File: config.mk
export PLATFORM = asap7
export DESIGN_NAME = and4_vector_sequencer
export DESIGN_NICKNAME = d
export VERILOG_FILES = /design/src/rtl/and4_vector_sequencer.sv
export SDC_FILE = /design/constraint.sdc
export NUM_CORES = 1
export LEC_CHECK = 0
export BUFFER_PORTS_ARGS = -buffer_cell BUFx2_ASAP7_75t_R
export CORE_AREA = 1.2 1.2 8.9 9.1
export CORNER = BC
export CTS_BUF_LIST = BUFx8_ASAP7_75t_R
export DETAILED_ROUTE_END_ITERATION = 16
export DIE_AREA = 0 0 10.1 10.3
export SYNTH_ARGS = -nofsm -noshare
export SYNTH_HDL_FRONTEND = slang
export SYNTH_SLANG_ARGS = --single-unit
File: constraint.sdc
# times in ps, capacitances in fF
create_clock -name clk -period 195 [get_ports clk]
set_input_delay 0 -clock clk [delete_from_list [all_inputs] [get_ports clk]]
set_output_delay 0 -clock clk [all_outputs]
set_load 1 [all_outputs]
File: src/rtl/and4_vector_sequencer.sv
// and4_vector_sequencer: self-test stage for a 4-input AND gate.
// It steps a,b,c,d through all 16 vectors, counting up from 0 (a = LSB). Each
// vector is held for HOLD_CYCLES cycles, and f_in is compared against a&b&c&d
// in the last cycle of each hold.
// Optional build macro AND4_VECTOR_SEQ_FIRST_FAIL_EN adds fail_vec/fail_seen,
// which capture the first mismatching vector of a run.
//
// Handshake: start is a request with no acknowledge. It is acted on only when
// the sequencer is in IDLE. In any other state it is ignored, and it is never
// queued. If start is held high, a new run is accepted on every IDLE cycle.
module and4_vector_sequencer #(
  parameter int unsigned HOLD_CYCLES = 5   // legal range 2..255
) (
  input  logic       clk,
  input  logic       rst_n,
  input  logic       start,
  input  logic       f_in,
  output logic       a,
  output logic       b,
  output logic       c,
  output logic       d,
  output logic       busy,
  output logic       done,
  output logic       pass,
  output logic [4:0] err_count,
  output logic [1:0] state_dbg
`ifdef AND4_VECTOR_SEQ_FIRST_FAIL_EN
  ,
  output logic [3:0] fail_vec,
  output logic       fail_seen
`endif
);

  localparam logic [1:0] ST_IDLE   = 2'd0;
  localparam logic [1:0] ST_HOLD   = 2'd1;
  localparam logic [1:0] ST_CHECK  = 2'd2;
  localparam logic [1:0] ST_FINISH = 2'd3;

  // HOLD lasts HOLD_CYCLES-1 cycles; the CHECK cycle completes the hold.
  localparam logic [7:0] HOLD_LAST = 8'(HOLD_CYCLES - 2);

  logic [1:0] state;
  logic [7:0] hold_cnt;
  logic [3:0] vec;
  logic       mismatch;
  logic [4:0] err_next;

  // Compare happens only in CHECK, after f_in has had HOLD_CYCLES-1 cycles to settle.
  assign mismatch = (state == ST_CHECK) && (f_in != (&vec));
  assign err_next = err_count + {4'd0, mismatch};

  assign a         = vec[0];
  assign b         = vec[1];
  assign c         = vec[2];
  assign d         = vec[3];
  assign state_dbg = state;

  // Main sequencer: vector stepping, hold timing, mismatch count and run status.
  always_ff @(posedge clk) begin
    if (!rst_n) begin
      state     <= ST_IDLE;
      hold_cnt  <= 8'd0;
      vec       <= 4'd0;
      busy      <= 1'b0;
      done      <= 1'b0;
      pass      <= 1'b0;
      err_count <= 5'd0;
    end else begin
      done <= 1'b0;
      case (state)
        ST_IDLE: begin
          vec <= 4'd0;
          if (start) begin
            state     <= ST_HOLD;
            hold_cnt  <= 8'd0;
            err_count <= 5'd0;
            pass      <= 1'b0;
            busy      <= 1'b1;
          end
        end
        ST_HOLD: begin
          hold_cnt <= hold_cnt + 8'd1;
          if (hold_cnt == HOLD_LAST) begin
            state <= ST_CHECK;
          end
        end
        ST_CHECK: begin
          err_count <= err_next;
          if (vec != 4'hF) begin
            vec      <= vec + 4'd1;
            hold_cnt <= 8'd0;
            state    <= ST_HOLD;
          end else begin
            state <= ST_FINISH;
            busy  <= 1'b0;
            done  <= 1'b1;
            pass  <= (err_next == 5'd0);
          end
        end
        ST_FINISH: begin
          vec   <= 4'd0;
          state <= ST_IDLE;
        end
        default: begin
          state <= ST_IDLE;
        end
      endcase
    end
  end

`ifdef AND4_VECTOR_SEQ_FIRST_FAIL_EN
  // First-failure capture: cleared when a run starts, written only on the first mismatch.
  always_ff @(posedge clk) begin
    if (!rst_n) begin
      fail_vec  <= 4'd0;
      fail_seen <= 1'b0;
    end else if (state == ST_IDLE && start) begin
      fail_vec  <= 4'd0;
      fail_seen <= 1'b0;
    end else if (mismatch && !fail_seen) begin
      fail_vec  <= vec;
      fail_seen <= 1'b1;
    end
  end
`endif

endmodule
==> impl_metrics.toml, run 1 <==
[routing]
avgRoutedWirePerCell_um = 1.45
drt_iter0_markers = 22
firstDrtPassIters = 2
via_per_inst = 5.77
drc = 0
wirelength_um = 314
ant_nets = 0
vias = 1246

[synth]
synth_seq_cells = 22
yosys_warnings = 1
synthArstFlopShare_pct = 0
synth.top_cells.by_area = "DFFHQNx1 (38%), OA21x2 (7.8%), AO21x1 (5.1%)"
yosysTopAreaCell = "DFFHQNx1"
synth_area_um2 = 17.0
avgSynthCellArea_um2 = 0.125
yosysSeqAreaShare_pct = 37.7
yosysTopAreaCellShare_pct = 37.7
yosysUniqueCellTypes = 27
syn-instance-count = 136
syn_nets = 140
synth_ff_type = "DFFHQNx1"

[cts]
postCtsSetupRepairBufs = 0
cts.sinks = 22
path_clk_slew_ps = 12
clock_latency_ps = 35
cts_buffers = 3
clock_path_buffers = 2
clockRootBuffer = "BUFx8"
tritoncts = "built"
htree_levels = 1

[placed_design]
pre_cts_ws_ps = 2.37
dp_hpwl_um = 243
gp_congestion = 0.544
placed_cells = 212
port_buffers = 17

[critical_path]
rr_startpoint = "vec[1]$_SDFFE_PN0P_"
critPathMaxStageDelay_ps = 47
path_buf_inv = 0
endpoint_kind = "flop"
cp_slowest_cell = "OR4x1"
criticalPathCategory = "flop to flop"
cp_top_family = "simple AND/OR/NAND/NOR gates"
cp.depth = 5
reg2reg_depth = 5
crit_path_end = "err_count[4]$_SDFFE_PN0P_"
path_cells = "OR4x1 > XOR2x2 > OR4x1 > OA211x2 > OA21x2"
crit_arrival_ps = 222
cpMostUsedCell = "OR4x1"
critPathMaxFanout = 8
startpoint_type = "flop"
worstReg2RegEnd = "err_count[4]$_SDFFE_PN0P_"
worstPathRequired_ps = 228
crit_start = "vec[1]$_SDFFE_PN0P_"
r2r_slack_ps = 6

[timing]
fin_ws_ps = 5.68
final.period_utilization_pct = 97.1
worst_slew_pin_slew_ps = 59.2
rsz0062_at_grt = "no"
drv_slew = 0
slew_headroom_pct = 81.5
fin_tns_setup_ps = 0
setup_viol = 0
clock_skew_ps = 1.94
period_needed_ps = 189
hold_viol = 0
max_clock_freq_mhz = 5280

[global_route]
grt_max_degree = 19
use_m4_pct = 1.31
busiest_layer = "M2"
grt_pass1_wl_um = 513
grt.m2_usage_pct = 8.44
grt_use_m3_pct = 7.38
grtUsageTotal_pct = 3.73
grt-ovfl-total = 0
grt_pass1_vias = 1182

[cells_and_area]
layout-drive-gt1-share_pct = 41.9
fin_cells = 216
final_nets = 166
final_cell_mix = "DFFHQNx1 (22), INVx1 (19), BUFx2 (18)"
diodes = 0
areaGrowthSynthToFinish_pct = 21.5
fill_cells = 302
mostFrequentLayoutCell = "DFFHQNx1"

[floorplanning]
die_y_um = 10.3
die_w_um = 10.1
io_pins = 18
die-area_um2 = 104
core_area_um2 = 57.6
rows = 28
start_util_pct = 29.6

[status]
status = "complete, no violations"

[power]
p_total_mw = 0.363
vdd_ir_drop_max_mv = 4.14
power_density_nw_per_um2 = 17500
leakage_nw = 13.3

[worst_hold_path]
hold_path.class = "input pin to flop"

[job]
maxCapViolations = 0
[stage by stage]
stage	util [%]	hold WS, ps	cell area, µm²
after floorplan	-	3.28	17.0
after global placement	34.9	32.5	20.1
after detailed placement	34.9	32.0	20.1
after CTS	35.9	1.38	20.7
after global routing	35.9	1.42	20.7
final	35.9	1.70	20.7
[sequential cells by signal, summed over array words and instances (netlist names)]
name and cells:
pass 1, vec 4, done 1, busy 1
state_dbg 2, hold_cnt 8, err_count 5
[cells in the mapped netlist, types with 3 or more instances]
cell and n:
AO21x1 10, OA211x2 6, AND2x2 7, XOR2x2 4
AND3x1 7, INVx1 19, OR3x1 3, AND4x1 4
BUFx2 3, OR4x1 5, NOR2x1 5, NAND2x1 4
DFFHQNx1 22, OA21x2 13, AOI21x1 3, OAI21x1 3
[power breakdown]
part	internal, mW	leakage (nW)	switching (mW)
logic	0.0270	9.28	0.0290
clock network	0.0701	0.457	0.0537
registers	0.177	3.61	0.00604
[worst min path at each step]
| stage | endpoint | slack, ps | startpoint | cells past startpoint |
|---|---|---|---|---|
| after floorplan | state_dbg[1]$_SDFFE_PN0P_ | 3 | rst_n | 2 |
| after global placement | hold_cnt[5]$_SDFFE_PN0P_ | 33 | rst_n | 2 |
| after detailed placement | hold_cnt[5]$_SDFFE_PN0P_ | 32 | rst_n | 2 |
| after CTS | state_dbg[0]$_SDFFE_PN0P_ | 1 | start | 3 |
| after global routing | state_dbg[0]$_SDFFE_PN0P_ | 1 | start | 3 |
| final | state_dbg[0]$_SDFFE_PN0P_ | 2 | start | 3 |
[layout make-up]
| class | instances | area [µm²] | area share [%] |
|---|---|---|---|
| tap | 56 | 1.63 | 7.90 |
| timing repair buffer | 26 | 2.01 | 9.73 |
| sequential | 22 | 6.42 | 31.0 |
| multi-input combinational | 88 | 9.14 | 44.2 |
| inverter | 21 | 0.948 | 4.58 |
| clock buffer | 3 | 0.525 | 2.54 |
[what timing repair did]
action	CTS	global route
resized for setup	0	0
setup endpoints to repair	0	0
hold buffers	1	0
endpoints found under the hold margin	6	0
[kinds of logic after synthesis]
logic type | after synthesis | share of synthesized area [%]
buf+inv | 26 | 8.57
xor+xnor | 6 | 5.74
compound gates | 38 | 23.6
simple gates | 44 | 24.4
flops | 22 | 37.7
[worst reg2reg max path: stages, from the launching register on]
cell and delay, ps:
DFFHQNx1 41, OR4x1 48, XOR2x2 32, OR4x1 26
OA211x2 25, OA21x2 17
[layer usage]
layer / vias up / wire length, µm
M1: 522 / -
M2: 662 / 132
M3: 48 / 155
M4: 14 / 16
M5: 0 / 10
M6: 0 / 0
M7: - / 0
Power figures use the tool's default switching activity.
==> run 2, diff against run 1 <==
PLACE_DENSITY = 0.49   (was not set)
==> run 2 against run 1 <==
Global-route usage grew 0.50 points; non-clock buffer count up 1; via count grew 2.2%; clock-buffer cell count stayed put; routed wire length increased by 7.3%; critical endpoint unchanged; largest power group unchanged; highest routed layer unchanged.
==> impl_metrics.toml, run 2 (synthesis gave the netlist of run 1 again) <==
[critical_path]
worstReg2RegEnd = "err_count[4]$_SDFFE_PN0P_"
crit_arrival_ps = 219
worstPathRequired_ps = 227
critPathMaxStageDelay_ps = 45
cpMostUsedCell = "OR4x1"
reg2reg_depth = 5
endpoint_kind = "flop"
rr_startpoint = "vec[1]$_SDFFE_PN0P_"
critPathMaxFanout = 7
path_cells = "OR4x1 > XOR2x2 > OR4x1 > OA211x2 > OA21x2"
criticalPathCategory = "flop to flop"
r2r_slack_ps = 8
cp_slowest_cell = "OR4x1"
startpoint_type = "flop"

[cts]
cts_buffers = 3
tritoncts = "built"
path_clk_slew_ps = 12
clock_path_buffers = 2
postCtsSetupRepairBufs = 0
clockRootBuffer = "BUFx8"
clock_latency_ps = 35
cts.sinks = 22
holdBufCountCts = 1
cts_resized = 0
htree_levels = 1

[global_route]
grtUsageTotal_pct = 4.22
grt_max_degree = 19
grt_pass1_vias = 1265
grt_pass1_wl_um = 571
grt-ovfl-total = 0

[timing]
setup_viol = 0
period_needed_ps = 187
fin_tns_setup_ps = 0
final.period_utilization_pct = 95.9
max_clock_freq_mhz = 5350
clock_skew_ps = 1.52
slew_headroom_pct = 81.2
drv_slew = 0
hold_viol = 0
rsz0062_at_grt = "no"
worst_slew_pin_slew_ps = 60.1

[routing]
avgRoutedWirePerCell_um = 1.55
drt_iter0_markers = 6
wirelength_um = 337
via_per_inst = 5.87
drc = 0
firstDrtPassIters = 2
ant_nets = 0
vias = 1273

[power]
power_density_nw_per_um2 = 17500
leakage_nw = 13.5
vdd_ir_drop_max_mv = 4.15

[placed_design]
dp_hpwl_um = 268
port_buffers = 17
gp_congestion = 0.532
placed_cell_area_um2 = 20.2
placed_cells = 213

[worst_hold_path]
hold_start = "start"
hold_depth = 3
holdPathEnd = "state_dbg[0]$_SDFFE_PN0P_"
hold_path.class = "input pin to flop"

[cells_and_area]
fin_cells = 217
final_nets = 167
mostFrequentLayoutCell = "DFFHQNx1"
final_util_pct = 36.1
final_cell_mix = "DFFHQNx1 (22), INVx1 (19), BUFx2 (18)"
areaGrowthSynthToFinish_pct = 22.0
diodes = 0
largest_reg_flops = 8
stdcell_area_um2 = 20.8
reg.largest.list = "hold_cnt (8), err_count (5), vec (4)"
layout-drive-gt1-share_pct = 42.2
regMostFlops = "hold_cnt"

[floorplanning]
die_y_um = 10.3
core_area_um2 = 57.6
start_util_pct = 29.6
io_pins = 18
die_w_um = 10.1
rows = 28
die-area_um2 = 104

[status]
status = "complete, no violations"

[job]
maxCapViolations = 0
-- run 2: changes by cell type in the layout (fill, tap and decap cells not counted) --
cell / previous run / this run
BUFx3: 8 / 9
-- run 2: worst max-delay path by stage --
stage | to | slack, ps | from | depth (start not counted)
3_5_place_dp | pass$_SDFFE_PN0P_ | 5 | vec[1]$_SDFFE_PN0P_ | 5
6_report | err_count[4]$_SDFFE_PN0P_ | 8 | vec[1]$_SDFFE_PN0P_ | 5
2_1_floorplan | pass$_SDFFE_PN0P_ | 9 | vec[2]$_SDFFE_PN0P_ | 6
5_1_grt | err_count[4]$_SDFFE_PN0P_ | 3 | vec[1]$_SDFFE_PN0P_ | 5
3_3_place_gp | pass$_SDFFE_PN0P_ | 8 | vec[1]$_SDFFE_PN0P_ | 5
4_1_cts | err_count[4]$_SDFFE_PN0P_ | 8 | vec[1]$_SDFFE_PN0P_ | 5
-- run 2: routing by layer --
metal	GRT usage [%]	wire length [µm]	vias up	share of wire (%)
M5	1.38	9	0	2.7
M6	0	0	0	0
M1	-	-	523	-
M4	1.42	18	14	5.3
M2	8.41	130	689	39
M7	0	0	-	0
M3	9.09	178	47	53
-- run 2: critical path: cells and delay by family (launching register included) --
kind / cells / cell delay, ps
flops: 1 / 41
simple gates: 2 / 71
xor+xnor: 1 / 30
compound gates: 2 / 42
-- run 2: per-stage QoR --
| stage | setup WS (ps) | hold WS (ps) | total power [mW] |
|---|---|---|---|
| 6_report | 8.08 | 2.18 | 0.364 |
| 2_1_floorplan | 9.08 | 3.28 | 0.232 |
| 3_5_place_dp | 4.91 | 32.8 | 0.245 |
| 4_1_cts | 8.15 | 1.65 | 0.367 |
| 3_3_place_gp | 7.55 | 32.8 | 0.245 |
| 5_1_grt | 3.26 | 2.00 | 0.373 |
-- run 2: power by group --
| part | internal (mW) | total, mW | switching, mW |
|---|---|---|---|
| Combinational | 0.0278 | 0.0581 | 0.0303 |
| Sequential | 0.177 | 0.183 | 0.00560 |
| Clock | 0.0701 | 0.124 | 0.0535 |
-- run 2: final cells by class --
type | instances | area, µm²
clock buffer | 3 | 0.525
fill | 305 | 36.8
inverter | 21 | 0.948
multi-input combinational | 88 | 9.14
sequential | 22 | 6.42
tap | 56 | 1.63
timing repair buffer | 27 | 2.10
==> run 3, diff against run 2 <==
ABC_AREA = 1   (was not set)
CORE_AREA = 1.2 1.2 9.1 9.3   (was 1.2 1.2 8.9 9.1)
DIE_AREA = 0 0 10.3 10.5   (was 0 0 10.1 10.3)
==> run 3 against run 2 <==
Final cell count rose by 17%; area after synthesis rose by 6.6%; global-route usage fell by 0.27 points; critical endpoint is now pass$_SDFFE_PN0P_; critical path type unchanged; register-to-register slack got worse by 6 ps.
==> impl_metrics.toml, run 3 <==
[synth]
synth_seq_cells = 22
yosysUniqueCellTypes = 25
syn-instance-count = 151
yosysSeqAreaShare_pct = 35.4
synth_area_um2 = 18.1
synth.top_cells.by_area = "DFFHQNx1 (35%), INVx1 (6.8%), AO21x1 (6.3%)"
synthArstFlopShare_pct = 0
ys_top_cells_by_count = "INVx1 (28), DFFHQNx1 (22), AO21x1 (13), NAND2x1 (12), AND2x2 (11)"
avgSynthCellArea_um2 = 0.120
synth_ff_type = "DFFHQNx1"
yosysTopAreaCellShare_pct = 35.4
yosysTopAreaCell = "DFFHQNx1"
yosys_warnings = 1
yosysMostFrequentCell = "INVx1"
syn_nets = 155

[floorplanning]
core_area_um2 = 61.3
die_y_um = 10.5
io_pins = 18
die-area_um2 = 108
start_util_pct = 29.6
die_w_um = 10.3
rows = 29

[cts]
cts_buffers = 3
tritoncts = "built"
htree_levels = 1
clock_path_buffers = 2
cts.sinks = 22
clock_latency_ps = 34
path_clk_slew_ps = 12
clockRootBuffer = "BUFx8"

[power]
power_density_nw_per_um2 = 16700
leakage_nw = 16.3
vdd_ir_drop_max_mv = 4.25

[routing]
via_per_inst = 5.26
wirelength_um = 334
vias = 1332
wl_m4_um = 12
firstDrtPassIters = 3
drc = 0
avgRoutedWirePerCell_um = 1.32
drt_iter0_markers = 20
m2_length_um = 143
ant_nets = 0
wl_m3_um = 167

[placed_design]
placed_cell_area_um2 = 22.5
pre_cts_ws_ps = -1.30
dp_hpwl_um = 273
gp_congestion = 0.560
placed_cells = 242
port_buffers = 17

[timing]
max_clock_freq_mhz = 5170
fin_tns_setup_ps = 0
period_needed_ps = 193
clock_skew_ps = 1.26
fin_ws_ps = 1.58
hold_viol = 0
setup_viol = 0
worst_slew_pin_slew_ps = 39.4
drv_slew = 0
slew_headroom_pct = 87.7
rsz0062_at_grt = "yes"
final.period_utilization_pct = 99.2

[critical_path]
reg2reg_depth = 11
startpoint_type = "flop"
crit_start = "state_dbg[1]$_SDFFE_PN0P_"
crit_arrival_ps = 218
rr_startpoint = "state_dbg[1]$_SDFFE_PN0P_"
critPathMaxFanout = 6
criticalPathCategory = "flop to flop"
worstPathRequired_ps = 219
endpoint_kind = "flop"

[global_route]
grt_pass1_vias = 1341
busiest_layer = "M3"
grt_max_degree = 16
grt.m2_usage_pct = 8.18
grt_pass1_wl_um = 571
grtUsageTotal_pct = 3.95
use_m4_pct = 0.986
grt-ovfl-total = 0
grt_use_m3_pct = 8.48

[worst_hold_path]
hold_start = "start"
hold_depth = 4
hold_path.class = "input pin to flop"

[cells_and_area]
regMostFlops = "hold_cnt"
final_cell_mix = "INVx1 (27), BUFx3 (23), DFFHQNx1 (20)"
mostFrequentLayoutCell = "INVx1"
fill_cells = 317
reg.largest.list = "hold_cnt (8), err_count (5), vec (4)"
diodes = 0
fin_cells = 253
final_nets = 200
layout-drive-gt1-share_pct = 43.1
largest_reg_flops = 8
areaGrowthSynthToFinish_pct = 31.3
stdcell_area_um2 = 23.8

[status]
status = "complete, no violations"

[job]
maxCapViolations = 0
[run 3: cell types whose count changed after synthesis, sizes merged, moves of 5 or more]
cell	change
NAND2	+12
OR3	-5
NOR2	+6
INV	+11
OA21	-6
[run 3: power by group]
part | internal (mW) | switching (mW)
clock network | 0.0928 | 0.0560
registers | 0.177 | 0.00393
logic | 0.0311 | 0.0369
total | 0.301 | 0.0968
[run 3: worst paths after layout]
check        slack [ps]                        to
max                   2         pass$_SDFFE_PN0P_
min                   5         busy$_SDFFE_PN0P_
max reg2reg           2         pass$_SDFFE_PN0P_
min reg2reg          44  hold_cnt[1]$_SDFFE_PN0P_
[run 3: layout make-up]
class / count / area [µm²] / share of cell area (%)
Clock buffer: 4 / 0.700 / 2.94
Inverter: 32 / 1.52 / 6.36
Multi-Input combinational cell: 96 / 10.1 / 42.6
Sequential cell: 22 / 6.44 / 27.1
Tap cell: 58 / 1.69 / 7.10
Timing Repair Buffer: 41 / 3.32 / 14.0
[run 3: worst max-delay path, stage by stage (launching register included)]
cell and delay (ps):
DFFHQNx2 46, INVx4 8, NAND2x2 16, NOR3x1 18, OAI21x1 18, BUFx3 17, OAI21x1 7, NAND2x1 14
NAND2x1 9, NOR2x1 9, NAND2x1 8, AOI21x1 9
[run 3: logic make-up after synthesis]
logic type	Yosys count	share of synthesized area, %
buf+inv	33	8.68
simple gates	52	28.6
xor+xnor	4	3.62
compound gates	40	23.7
flops	22	35.4
[run 3: repair_timing]
| action | CTS | global route |
|---|---|---|
| pin swaps | 4 | 9 |
| resized for setup | 0 | 0 |
| setup endpoints to repair | 1 | 5 |
| hold buffers | 1 | 0 |
| endpoints found under the hold margin | 7 | 0 |
| setup buffers | 4 | 2 |
[run 3: layer usage]
metal | share of wire [%] | vias up
M1 | - | 573
M2 | 43 | 701
M3 | 50 | 45
M4 | 3.6 | 13
M5 | 3.0 | 0
M6 | 0 | 0
M7 | 0 | -
[run 3: through the flow]
step | utilization, % | hold WS, ps | power (mW)
after floorplan | - | 5.32 | 0.231
after detailed placement | 36.7 | 31.2 | 0.253
final | 38.9 | 4.51 | 0.398
after global routing | 38.9 | 5.55 | 0.408
after global placement | 36.7 | 30.4 | 0.252
after CTS | 38.6 | 4.16 | 0.400
